===== src/rtl/execute_mc.sv =====
// execute_mc: execute stage, one-cycle ALU plus iterative RISC-V M-extension unit.
// Define UCRV_MULDIV_EN to build the multiply/divide datapath.
package execute_mc_pkg;
  typedef enum logic [3:0] {
    EX_ADD, EX_SUB, EX_SLL, EX_SLT, EX_SLTU, EX_XOR,
    EX_SRL, EX_SRA, EX_OR, EX_AND, EX_PASSB
  } ex_func;
  typedef enum logic {RS1_PC = 1'b0, RS1_REG = 1'b1} rs1_sel;
  typedef enum logic {RS2_IMM = 1'b0, RS2_REG = 1'b1} rs2_sel;
endpackage

module execute_mc
  import execute_mc_pkg::*;
#(
  parameter int XLEN   = 32,
  parameter int CTRL_W = 16
) (
  input  logic              clk_i,
  input  logic              n_rst,
  input  logic              in_valid_i,
  output logic              in_ready_o,
  input  logic              flush_i,
  input  ex_func            ex_func_i,
  input  logic              md_en_i,
  input  logic [2:0]        md_op_i,
  input  rs1_sel            rs1_sel_i,
  input  rs2_sel            rs2_sel_i,
  input  logic [XLEN-1:0]   pc_i,
  input  logic [XLEN-1:0]   rs1_data_i,
  input  logic [XLEN-1:0]   rs2_data_i,
  input  logic [XLEN-1:0]   immediate_i,
  input  logic [4:0]        rd_i,
  input  logic [CTRL_W-1:0] ctrl_i,
  output logic              out_valid_o,
  input  logic              out_ready_i,
  output logic [XLEN-1:0]   result_o,
  output logic              zero_o,
  output logic [XLEN-1:0]   pc_o,
  output logic [XLEN-1:0]   pc_4_o,
  output logic [XLEN-1:0]   pc_imm_o,
  output logic [4:0]        rd_o,
  output logic [CTRL_W-1:0] ctrl_o,
  output logic              illegal_o
);

  localparam int SW = $clog2(XLEN);

  typedef enum logic [1:0] {S_IDLE, S_BUSY, S_DONE} state_t;

  state_t state_q, state_d;

  logic [XLEN-1:0]   result_q, pc_q, pc4_q, pcimm_q;
  logic [4:0]        rd_q;
  logic [CTRL_W-1:0] ctrl_q;
  logic              illegal_q;

  logic [XLEN-1:0] op_a, op_b, alu_res, md_res;
  logic            accept, go_busy, md_done;

  assign op_a = (rs1_sel_i == RS1_REG) ? rs1_data_i : pc_i;
  assign op_b = (rs2_sel_i == RS2_REG) ? rs2_data_i : immediate_i;

  assign in_ready_o = (state_q == S_IDLE) ||
                      ((state_q == S_DONE) && out_ready_i);
  assign accept     = in_valid_i && in_ready_o && !flush_i;

`ifdef UCRV_MULDIV_EN
  localparam bit MD_EN = 1'b1;
`else
  localparam bit MD_EN = 1'b0;
`endif

  assign go_busy = md_en_i && MD_EN;

  always_comb begin
    alu_res = '0;
    unique case (ex_func_i)
      EX_ADD:   alu_res = op_a + op_b;
      EX_SUB:   alu_res = op_a - op_b;
      EX_SLL:   alu_res = op_a << op_b[SW-1:0];
      EX_SLT:   alu_res = {{(XLEN-1){1'b0}},
                           $signed(op_a) < $signed(op_b)};
      EX_SLTU:  alu_res = {{(XLEN-1){1'b0}}, op_a < op_b};
      EX_XOR:   alu_res = op_a ^ op_b;
      EX_SRL:   alu_res = op_a >> op_b[SW-1:0];
      EX_SRA:   alu_res = $unsigned($signed(op_a) >>> op_b[SW-1:0]);
      EX_OR:    alu_res = op_a | op_b;
      EX_AND:   alu_res = op_a & op_b;
      EX_PASSB: alu_res = op_b;
      default:  alu_res = '0;
    endcase
  end

`ifdef UCRV_MULDIV_EN
  localparam int CW = $clog2(XLEN + 1);
  localparam logic [CW-1:0] LAST = CW'(XLEN);

  logic [XLEN-1:0] hi_q, lo_q, opb_q, a_q;
  logic [2:0]      op_q;
  logic            neg_q, bzero_q;
  logic [CW-1:0]   cnt_q;

  logic            sa, sb, a_neg, b_neg, div_ge;
  logic [XLEN-1:0] a_mag, b_mag, div_sub, quo, rem;
  logic [XLEN:0]   mul_sum, div_r;
  logic [2*XLEN-1:0] prod;

  assign sa = (md_op_i == 3'd1) || (md_op_i == 3'd2) ||
              (md_op_i == 3'd4) || (md_op_i == 3'd6);
  assign sb = (md_op_i == 3'd1) || (md_op_i == 3'd4) ||
              (md_op_i == 3'd6);
  assign a_neg = sa && op_a[XLEN-1];
  assign b_neg = sb && op_b[XLEN-1];
  assign a_mag = a_neg ? -op_a : op_a;
  assign b_mag = b_neg ? -op_b : op_b;

  // Shift-add multiply: lo_q holds the multiplier, product forms in {hi_q, lo_q}.
  assign mul_sum = {1'b0, hi_q} + (lo_q[0] ? {1'b0, opb_q} : '0);
  // Restoring divide: hi_q is the partial remainder, lo_q collects quotient bits.
  assign div_r   = {hi_q, lo_q[XLEN-1]};
  assign div_ge  = div_r >= {1'b0, opb_q};
  assign div_sub = div_r[XLEN-1:0] - opb_q;

  assign prod = neg_q ? -{hi_q, lo_q} : {hi_q, lo_q};
  assign quo  = bzero_q ? '1 : (neg_q ? -lo_q : lo_q);
  assign rem  = bzero_q ? a_q : (neg_q ? -hi_q : hi_q);

  always_comb begin
    md_res = '0;
    unique case (1'b1)
      op_q == 3'd0:                    md_res = prod[XLEN-1:0];
      !op_q[2] && op_q != 3'd0:        md_res = prod[2*XLEN-1:XLEN];
      op_q[2:1] == 2'b10:              md_res = quo;
      default:                         md_res = rem;
    endcase
  end

  assign md_done = (state_q == S_BUSY) && (cnt_q == LAST);

  always_ff @(posedge clk_i or negedge n_rst) begin
    if (!n_rst) begin
      hi_q    <= '0;
      lo_q    <= '0;
      opb_q   <= '0;
      a_q     <= '0;
      op_q    <= '0;
      neg_q   <= 1'b0;
      bzero_q <= 1'b0;
      cnt_q   <= '0;
    end else if (accept && md_en_i) begin
      hi_q    <= '0;
      lo_q    <= a_mag;
      opb_q   <= b_mag;
      a_q     <= op_a;
      op_q    <= md_op_i;
      neg_q   <= (md_op_i[2] && md_op_i[1]) ? a_neg : (a_neg ^ b_neg);
      bzero_q <= (op_b == '0);
      cnt_q   <= '0;
    end else if ((state_q == S_BUSY) && (cnt_q != LAST)) begin
      cnt_q <= cnt_q + CW'(1);
      if (!op_q[2]) begin
        hi_q <= mul_sum[XLEN:1];
        lo_q <= {mul_sum[0], lo_q[XLEN-1:1]};
      end else begin
        hi_q <= div_ge ? div_sub : div_r[XLEN-1:0];
        lo_q <= {lo_q[XLEN-2:0], div_ge};
      end
    end
  end
`else
  logic unused_md;
  assign unused_md = ^md_op_i;
  assign md_res    = '0;
  assign md_done   = 1'b0;
`endif

  always_comb begin
    state_d = state_q;
    unique case (state_q)
      S_IDLE: if (accept) state_d = go_busy ? S_BUSY : S_DONE;
      S_BUSY: if (md_done) state_d = S_DONE;
      S_DONE: begin
        if (out_ready_i) begin
          if (accept) state_d = go_busy ? S_BUSY : S_DONE;
          else        state_d = S_IDLE;
        end
      end
      default: state_d = S_IDLE;
    endcase
    if (flush_i) state_d = S_IDLE;
  end

  always_ff @(posedge clk_i or negedge n_rst) begin
    if (!n_rst) begin
      state_q   <= S_IDLE;
      result_q  <= '0;
      pc_q      <= '0;
      pc4_q     <= '0;
      pcimm_q   <= '0;
      rd_q      <= '0;
      ctrl_q    <= '0;
      illegal_q <= 1'b0;
    end else begin
      state_q <= state_d;
      if (accept) begin
        result_q  <= md_en_i ? '0 : alu_res;
        illegal_q <= md_en_i && !MD_EN;
        pc_q      <= pc_i;
        pc4_q     <= pc_i + XLEN'(4);
        pcimm_q   <= pc_i + immediate_i;
        rd_q      <= rd_i;
        ctrl_q    <= ctrl_i;
      end else if (md_done) begin
        result_q <= md_res;
      end
    end
  end

  assign out_valid_o = (state_q == S_DONE);
  assign result_o    = result_q;
  assign zero_o      = (result_q == '0);
  assign pc_o        = pc_q;
  assign pc_4_o      = pc4_q;
  assign pc_imm_o    = pcimm_q;
  assign rd_o        = rd_q;
  assign ctrl_o      = ctrl_q;
  assign illegal_o   = illegal_q;

endmodule


===== config.mk =====
export PLATFORM = asap7
export DESIGN_NAME = execute_mc
export DESIGN_NICKNAME = d
export VERILOG_FILES = /design/src/rtl/execute_mc.sv
export SDC_FILE = /design/constraint.sdc
export NUM_CORES = 1
export LEC_CHECK = 0
export BUFFER_PORTS_ARGS = -buffer_cell BUFx3_ASAP7_75t_R
export CAP_MARGIN = 10
export CORE_MARGIN = 3
export CORE_UTILIZATION = 40
export CORNER = TC
export CTS_BUF_LIST = BUFx8_ASAP7_75t_R
export CTS_CLUSTER_DIAMETER = 25
export CTS_CLUSTER_SIZE = 20
export DETAILED_ROUTE_END_ITERATION = 10
export PLACE_DENSITY = 0.62
export SYNTH_ARGS = -nofsm -noshare
export SYNTH_HDL_FRONTEND = slang
export SYNTH_SLANG_ARGS = --single-unit

===== constraint.sdc =====
# times in ps, capacitances in fF
create_clock -name clk_i -period 650 [get_ports clk_i]
set_input_delay 162.5 -clock clk_i [delete_from_list [all_inputs] [get_ports clk_i]]
set_output_delay 162.5 -clock clk_i [all_outputs]
set_load 2 [all_outputs]

# After elaboration in Yosys (flattened, before gate mapping)
# Cells that the tools add are included.
dict set report totals {
  ff_bits 152
  elab_cells 54
}
dict set report classes {
  n_addsub 4
  magnitude_cmp 2
  n_eq_ne 15
  shifts 3
  muxes 10
  n_bitwise 3
  reduce_logical 9
}
# op count
set ops {}
lappend ops {{32-bit one-hot mux with 11 select lines} 1}
lappend ops {{32-bit 2-to-1 mux} 4}
lappend ops {{32-bit adder} 2}
lappend ops {{32-bit less-than comparator} 2}
lappend ops {{32-bit by 3-bit adder with 32-bit output (second input constant)} 1}
lappend ops {{32-bit AND} 1}
lappend ops {{32-bit zero test} 1}
lappend ops {{32-bit OR} 1}
lappend ops {{32-bit by 5-bit << shifter with 32-bit output} 1}
lappend ops {{32-bit by 5-bit right shift with 32-bit output} 1}
lappend ops {{32-bit by 5-bit >>> shifter with 32-bit output} 1}
lappend ops {{32-bit subtractor} 1}
lappend ops {{32-bit XOR} 1}
lappend ops {{4-bit by 3-bit == test with 1-bit output (second input constant)} 4}
lappend ops {{4-bit == test (second input constant)} 3}
lappend ops {{4-bit by 2-bit == test with 1-bit output (second input constant)} 2}
lappend ops {{2-bit 2-to-1 mux} 4}
lappend ops {{2-bit one-hot mux with 3 select lines} 1}
lappend ops {{4-bit by 1-bit == test with 1-bit output (second input constant)} 1}
lappend ops {{4-bit zero test} 1}
lappend ops {{1-bit logical AND} 3}
lappend ops {{3-bit by 2-bit != test with 1-bit output (second input constant)} 1}
lappend ops {{3-bit != test (second input constant)} 1}
lappend ops {{3-bit AND reduction} 1}
lappend ops {{6 further kinds} 6}

# Logic depth before layout (Yosys ltp)
# Gate-level depths: netlist of the first run.
dict set report logic_depth {
  ltp_word 9
  ltp_mapped 17
  ltp_nobuf 15
}

# Least setup slack after synthesis of the first run
# No wires, ideal clock.
dict set report synth_path {
  path_kind {input port to flip-flop}
  from {input rs2_sel_i}
  to {register result_q[28] (netlist: result_o[28])}
  arrival_time_ps 635.8
  t_required_ps 624.2
  path_slack_ps -11.6
  stages 16
  n_path_buf 3
  cell_sequence {AND2x2 -> AOI21x1 -> INVx1 -> BUFx2 -> BUFx2 -> BUFx2 -> FAx1 -> MAJx2 -> MAJx2 -> AO22x1 -> OR2x2 -> AO211x2 -> AO221x1 -> XNOR2x2 -> OA211x2 -> OAI21x1}
}
dict set report synth_via {
  elab_chain_cells 5
  word_cells_on_any_way 12
  cone_classes {add/sub: 2; shift: 3; mux: 4; bitwise: 3}
}
# element line_no
set synth_rtl {}
lappend synth_rtl {{from (decl)} 27} ;# input rs2_sel rs2_sel_i,
lappend synth_rtl {{32-bit 2-to-1 mux (*)} 61} ;# assign op_b = (rs2_sel_i == RS2_REG) ? rs2_data_i : immediate_i;
lappend synth_rtl {{32-bit subtractor, or another cell as far along} 79} ;# EX_SUB: alu_res = op_a - op_b;
lappend synth_rtl {{32-bit one-hot mux with 11 select lines (*)} 77} ;# unique case (ex_func_i)
lappend synth_rtl {{32-bit 2-to-1 mux (*)} 206} ;# result_q <= md_en_i ? '0 : alu_res;
lappend synth_rtl {{32-bit 2-to-1 mux (*)} 205} ;# if (accept) begin
lappend synth_rtl {{to (signal assigned)} 206}
lappend synth_rtl {{to (signal assigned)} 214} ;# result_q <= md_res;
lappend synth_rtl {{to (decl)} 52} ;# logic [XLEN-1:0] result_q, pc_q, pc4_q, pcimm_q;
# Mark *: on every way between the ends. The rest lies on a longest branch, timed or not. The select of a mux whose other input is x is not followed.
# A chain may end at the register's enable or synchronous reset.

# Final worst setup path of the first run
dict set report layout_path {
  from {input rs1_sel_i}
  to {register result_q[30] (netlist: result_o[30])}
}
dict set report layout_via {
  elab_chain_cells 5
  word_cells_on_any_way 12
  cone_classes {add/sub: 2; shift: 3; mux: 4; bitwise: 3}
}
# element line_no
set layout_rtl {}
lappend layout_rtl {{from (decl)} 26} ;# input rs1_sel rs1_sel_i,
lappend layout_rtl {{32-bit 2-to-1 mux (*)} 60} ;# assign op_a = (rs1_sel_i == RS1_REG) ? rs1_data_i : pc_i;
lappend layout_rtl {{32-bit subtractor, or another cell as far along} 79}
lappend layout_rtl {{32-bit one-hot mux with 11 select lines (*)} 77}
lappend layout_rtl {{32-bit 2-to-1 mux (*)} 206}
lappend layout_rtl {{32-bit 2-to-1 mux (*)} 205}
# Marked as above.

==> results of run 1 <==
registers in the layout (all words and copies together), names as in the netlist:
signal,cells
pc_imm_o,32
pc_o,32
result_o,32
pc_4_o,30
ctrl_o,16
rd_o,5
illegal_o,1
state_q,1
worst max-delay path: stages:
cell and delay [ps]:
BUFx3_ASAP7_75t_R 22, AND2x2_ASAP7_75t_R 26, AO21x1_ASAP7_75t_R 34, INVx2_ASAP7_75t_R 33, FAx1_ASAP7_75t_R 35, MAJx2_ASAP7_75t_R 35
MAJx2_ASAP7_75t_R 32, AO22x1_ASAP7_75t_R 35, AO221x1_ASAP7_75t_R 43, AO21x1_ASAP7_75t_R 40, AO221x1_ASAP7_75t_R 36, XNOR2x2_ASAP7_75t_R 29
AO221x1_ASAP7_75t_R 28, AO22x1_ASAP7_75t_R 24
final cells by class:
type	instances	area share
Clock inverter	14	0.00735
Clock buffer	18	0.00945
Tap cell	246	0.0215
Sequential cell	149	0.169
Inverter	189	0.0250
Tie cell	149	0.0195
Timing Repair Buffer	423	0.115
Multi-Input combinational cell	1962	0.633
routing by layer:
metal | vias up | share of wire | global-route usage
M5 | 6 | 0.074 | 0.0532
M2 | 14839 | 0.34 | 0.237
M4 | 392 | 0.14 | 0.0437
M6 | 0 | 0.00029 | 0
M3 | 2278 | 0.45 | 0.209
M7 | - | 0 | 0
M1 | 9488 | - | -
cells by family after synthesis:
family,share of synthesized area
adder cells (fa/ha/maj),0.0335
XOR/XNOR,0.0963
other,0.000151
flip-flops,0.195
AND/OR/NAND/NOR,0.252
AO/OA/AOI/OAI,0.346
buffers and inverters,0.0783
metrics by stage:
stage	cell area (µm²)	utilization	cells	worst slack [ps]	hold slack [ps]
after floorplan	297	-	2640	0.406	56.0
after CTS	333	0.469	3150	96.2	58.1
final	333	0.469	3150	83.7	58.2
after detailed placement	328	0.461	3118	12.7	58.7
after global placement	328	0.461	3118	16.9	58.1
after global routing	333	0.469	3150	82.5	58.8
power groups by stage:
stage	Sequential, µW	Clock [µW]	Combinational (µW)
2_1_floorplan	308	0	614
3_3_place_gp	311	0	817
3_5_place_dp	311	0	820
4_1_cts	306	242	823
5_1_grt	308	252	857
6_report	305	239	827
cells in the final DEF, fill, tap and decap left out, types with 92 or more instances in the layout:
master                   synthesis  routed
XNOR2x2_ASAP7_75t_R            105     105
AO21x1_ASAP7_75t_R             371     369
OA211x2_ASAP7_75t_R             92      92
NAND2x1_ASAP7_75t_R            139     139
BUFx3_ASAP7_75t_R               18     405
AND2x2_ASAP7_75t_R             332     332
OA21x2_ASAP7_75t_R             142     142
DFFASRHQNx1_ASAP7_75t_R        149     149
TIEHIx1_ASAP7_75t_R              1     149
INVx1_ASAP7_75t_R              186     185
worst max-delay path by stage:
stage / from / to / slack [ps] / depth (start not counted)
after floorplan: rs2_sel_i / result_o[28] / 0.4 / 16
after global placement: rs1_sel_i / result_o[30] / 17 / 14
after CTS: rs1_sel_i / result_o[30] / 96 / 14
after detailed placement: rs1_sel_i / result_o[30] / 13 / 14
final: rs1_sel_i / result_o[30] / 84 / 14
after global routing: pc_i[0] / pc_imm_o[29] / 82 / 16
==> results.json, run 1 <==
{
  "outcome": "completed",
  "floorplan.die_area_um2": 1090,
  "cp_required_ps": 702,
  "post_synth_most_frequent_cells": "AO21x1_ASAP7_75t_R (371), AND2x2_ASAP7_75t_R (332), INVx1_ASAP7_75t_R (186), BUFx2_ASAP7_75t_R (170), DFFASRHQNx1_ASAP7_75t_R (149)",
  "postCtsResizedCells": 0,
  "n_antenna_cell": 0,
  "setup_crit_end_kind": "register",
  "whs_path_depth": 1,
  "total_m4_wirelength_after_detailed_routing_um": 1460,
  "htree_levels": 4,
  "multi_input_comb_area_um2": 211,
  "grt_pass1_wl_um": 14700,
  "synth.avg_cell_area_um2": 0.117,
  "comb_power_share": 0.603,
  "overflow": 0,
  "clock_power_share": 0.174,
  "first_pass_iters": 6,
  "finalMaxSlewViolations": 0,
  "p_seq_frac": 0.223,
  "worst-endpoint-arrival_ps": 619,
  "die_y_um": 32.9,
  "layout.area.seq_um2": 56.5,
  "internal_power_uw": 799,
  "synth.top_cells.by_area": "DFFASRHQNx1_ASAP7_75t_R (19%), AO21x1_ASAP7_75t_R (11%), AND2x2_ASAP7_75t_R (10%)",
  "yosys_most_used_dff": "DFFASRHQNx1_ASAP7_75t_R",
  "synthesis.area_um2": 290,
  "start_kind": "input pin",
  "yosys.area.top_type_share": 0.195,
  "clk_pin_slew_ps": 22,
  "initial_core_util": 0.408,
  "place_hpwl_um": 8620,
  "number_of_violations_reported_at_the_end_of_detailed_routing_iteration_0": 652,
  "drt.antenna.violating_nets": 0,
  "routedLengthm2_um": 3560,
  "hold_fix_buffers_cts": 0,
  "rr_worst_depth": 5,
  "min_period_ps": 566,
  "yosysSeqAreaShare": 0.195,
  "cellPowerDensity_nw_per_um2": 4110,
  "clock.fmax_mhz": 1770,
  "synthToLayoutAreaGrowth_pct": 14.8,
  "fillCellCount": 3777,
  "post_cts.repair.setup_buffers": 0,
  "die_w_um": 32.9,
  "power_leakage_uw": 0.261,
  "post_route_cells_drive_above_1_share": 0.464,
  "grt_usage": 0.111,
  "core_area_um2": 712,
  "final_hold_viol_count": 0,
  "insertion_delay_of_the_later_clocked_pin_in_the_worst_skew_pair_ps": 72,
  "power.net_switching_uw": 572,
  "boundaryPins": 317,
  "asyncSetResetFlopFracSynth": 1.00,
  "final-setup-viol-count": 0,
  "hold_path_class": "reg -> reg",
  "cts_made_buffers": 17,
  "critical_path_peak_fanout": 9,
  "wl_um": 10500,
  "r2r_end": "pc_imm_o[5]",
  "cell_type_with_the_largest_total_area_after_synthesis": "DFFASRHQNx1_ASAP7_75t_R",
  "hold_path_end": "pc_4_o[2]",
  "clkSinkCount": 149,
  "first_global_vias": 23124,
  "placement.io_buffers": 313,
  "grt_max_degree": 85,
  "cts-root-buf": "BUFx8_ASAP7_75t_R",
  "synth_cells": 2492,
  "synth_cell_type_count": 49,
  "tritoncts": "built",
  "yosysWarningCount": 1,
  "timing_worst_slew_pin_value_ps": 265,
  "via_count": 27003,
  "yosys.cell_count.top_type": "AO21x1_ASAP7_75t_R",
  "power.switching_fraction": 0.417,
  "ctsLongestPathBuffers": 2,
  "m3WireLength_um": 4710,
  "yosys_register_bits": 149,
  "timing.clock.skew_ps": 6.11,
  "setup_tns_ps": 0,
  "routed_via_density": 8.57,
  "timing.final.crit_share": 0.871,
  "timing.setup.critical_path_class": "in -> reg",
  "timing.max_slew.rel_slack": 0.172,
  "setup_repair_after_global_routing_missed_its_margin": "no",
  "place_congestion": 0.693,
  "launch_point_of_the_worst_reg_to_reg_path": "state_q[1]",
  "max-vdd-ir-drop_mv": 1.80,
  "num_rows": 98,
  "wl_per_cell_um": 3.34,
  "total_power_uw": 1370,
  "final_net_count": 3059,
  "hold_path.startpoint": "pc_4_o[2]",
  "drv_cap": 0,
  "drcViolationCount": 0,
  "setup_slack_of_the_most_critical_reg_to_reg_path_ps": 293
}
No activity file was read; power rests on OpenSTA's default activity.
==> run 2: changes to the inputs <==
Settings changed: GPL_TIMING_DRIVEN from default to 0.
==> run 2 against run 1 <==
  * The flow now finishes with violations (negative setup slack)
  * Sequential power hardly changed
  * Global-route usage is 1.5 points higher
  * Via count is 5.4% higher
  * Worst hold slack worse by 0.87 ps
  * Sequential share of layout area is 0.16 points lower
  * Fmax is 14% lower
  * Register-to-register slack better by 31 ps
  * Final cell count is 1.9% higher
  * Clock skew is 0.76 ps higher
==> results.json, run 2 (synthesized netlist as in run 1, its figures left out) <==
{
  "outcome": "finished with violations",
  "violations": "negative setup slack",
  "p_seq_frac": 0.218,
  "critical_path_peak_fanout": 19,
  "finalMaxSlewViolations": 0,
  "critical_path.n_buffers_inverters": 4,
  "initial_core_util": 0.408,
  "hold_path_class": "reg -> reg",
  "first_global_vias": 24389,
  "insertion_delay_of_the_later_clocked_pin_in_the_worst_skew_pair_ps": 74,
  "rr_worst_depth": 7,
  "timing.clock.skew_ps": 6.87,
  "overflow": 0,
  "drcViolationCount": 0,
  "post_route_cells_drive_above_1_share": 0.475,
  "r2r_end": "pc_4_o[27]",
  "final-setup-viol-count": 2,
  "timing_worst_slew_pin_value_ps": 138,
  "drt.antenna.violating_nets": 0,
  "power.switching_fraction": 0.431,
  "first_pass_iters": 4,
  "clock.fmax_mhz": 1520,
  "setup_repair_after_global_routing_missed_its_margin": "no",
  "power_leakage_uw": 0.262,
  "n_antenna_cell": 0,
  "grt_pass1_wl_um": 16400,
  "cellPowerDensity_nw_per_um2": 4160,
  "drv_cap": 0,
  "synthToLayoutAreaGrowth_pct": 16.0,
  "layoutNonFillerInstCount": 3209,
  "clock_power_share": 0.179,
  "hold_path_end": "pc_4_o[6]",
  "wl_per_cell_um": 3.73,
  "setup.worst_path.start": "rs2_sel_i",
  "routed_via_density": 8.87,
  "crit_slowest_cell": "BUFx2_ASAP7_75t_R",
  "cp_required_ps": 704,
  "path_delay_family": "compound AO/OA/AOI/OAI gates",
  "grt_usage": 0.126,
  "whs_path_depth": 1,
  "max_stage_delay_ps": 64,
  "final_net_count": 3118,
  "setup_crit_end_kind": "register",
  "place_hpwl_um": 9940,
  "clk_pin_slew_ps": 22,
  "start_kind": "input pin",
  "via_count": 28466,
  "tritoncts": "built",
  "cts_made_buffers": 17,
  "placedCellCount": 3179,
  "hold-worst-slack_ps": 57.3,
  "cts-root-buf": "BUFx8_ASAP7_75t_R",
  "comb_power_share": 0.603,
  "layout.cells.most_common_list": "AO21x1_ASAP7_75t_R (369), AND2x2_ASAP7_75t_R (332), BUFx3_ASAP7_75t_R (312), INVx1_ASAP7_75t_R (185), BUFx2_ASAP7_75t_R (164)",
  "place_congestion": 0.746,
  "die_y_um": 32.9,
  "grt_max_degree": 57,
  "clkSinkCount": 149,
  "critical_path.cell_chain": "BUFx3 > AND2x2 > AOI21x1 > BUFx3 > BUFx2 > BUFx2 > FAx1 > MAJx2 > MAJx2 > AO21x1 > AO221x1 > AO21x1 > AO21x1 > XNOR2x2 > AO221x1 > AO22x1",
  "timing.max_slew.rel_slack": 0.569,
  "core_area_um2": 712,
  "min_period_ps": 656,
  "max-vdd-ir-drop_mv": 1.98,
  "setup_slack_of_the_most_critical_reg_to_reg_path_ps": 324,
  "ctsLongestPathBuffers": 2,
  "layout_commonest_cell": "AO21x1_ASAP7_75t_R",
  "floorplan.die_area_um2": 1090,
  "worst-endpoint-arrival_ps": 710,
  "wl_um": 12000,
  "launch_point_of_the_worst_reg_to_reg_path": "state_q[1]",
  "final_hold_viol_count": 0,
  "hold_fix_buffers_cts": 0,
  "timing.setup.critical_path_class": "in -> reg",
  "power.net_switching_uw": 603,
  "hold_path.startpoint": "pc_4_o[6]",
  "number_of_violations_reported_at_the_end_of_detailed_routing_iteration_0": 680,
  "boundaryPins": 317,
  "timing.final.crit_share": 1.01,
  "path_common_cell": "AO21x1_ASAP7_75t_R",
  "internal_power_uw": 796,
  "die_w_um": 32.9,
  "num_rows": 98,
  "htree_levels": 4,
  "setup_slack_ps": -6.01,
  "placement.io_buffers": 291
}
==> run 2: cell count changes in the layout (fill, tap and decap cells not counted), moves of 2 or more <==
cell / before / now
BUFx3_ASAP7_75t_R: 405 / 312
BUFx2_ASAP7_75t_R: 0 / 164
BUFx6f_ASAP7_75t_R: 14 / 3
BUFx24_ASAP7_75t_R: 0 / 2
INVx3_ASAP7_75t_R: 3 / 1
BUFx10_ASAP7_75t_R: 3 / 0
INVx8_ASAP7_75t_R: 2 / 4
INVx6_ASAP7_75t_R: 4 / 0
CKINVDCx10_ASAP7_75t_R: 0 / 3
==> run 2: worst max path at each step <==
| stage | end | slack, ps | cells past startpoint |
|---|---|---|---|
| floorplan | result_o[28] | 0.4 | 16 |
| global placement | result_o[30] | -136 | 17 |
| detailed placement | result_o[30] | -135 | 17 |
| CTS | result_o[30] | 7 | 18 |
| global route | result_o[22] | 0.6 | 16 |
| finish | result_o[22] | -6 | 16 |
==> run 2: per-layer routing <==
layer / wire length (µm) / global-route usage / up-vias
M1: - / - / 9608
M2: 3970 / 0.268 / 15661
M3: 5340 / 0.240 / 2752
M4: 1840 / 0.0543 / 426
M5: 814 / 0.0554 / 19
M6: 6 / 0 / 0
M7: 0 / 0 / -
==> run 2: repair_timing <==
item / in CTS / in global routing
setup buffers: 2 / 0
endpoints found under the setup margin: 11 / 3
hold endpoints to repair: 0 / 0
gates resized for setup: 3 / 3
==> run 2: layout make-up <==
| type | count | area [µm²] |
|---|---|---|
| fill | 3913 | 375 |
| multi-input combinational | 1962 | 211 |
| sequential | 149 | 56.5 |
| timing repair buffer | 295 | 26.5 |
| buffer | 187 | 14.1 |
| inverter | 189 | 8.34 |
| tap | 246 | 7.17 |
| tie | 149 | 6.52 |
| clock inverter | 15 | 3.34 |
| clock buffer | 17 | 2.97 |
==> run 2: power groups by stage <==
stage	registers, µW	logic [µW]	clock network, µW
floorplan	308	614	0
global placement	311	828	0
detailed placement	311	832	0
CTS	305	834	253
global route	308	868	263
finish	305	844	250
==> run 2: stage by stage <==
stage / util / setup TNS (ps) / total power [µW] / setup slack [ps] / area [µm²]
after floorplan: - / 0 / 921 / 0.406 / 297
after global placement: 0.463 / -1464 / 1140 / -136 / 329
after detailed placement: 0.464 / -1422 / 1140 / -135 / 330
after global routing: 0.473 / 0 / 1440 / 0.639 / 337
after CTS: 0.473 / 0 / 1390 / 7.25 / 337
final: 0.473 / -6.43 / 1400 / -6.01 / 337
==> run 2: worst reg2reg max path: cells and delay by family (launching register included) <==
kind            cells  stage delay (ps)
flops               1               64
compound gates      1               24
buf+inv             3              136
simple gates        3               82
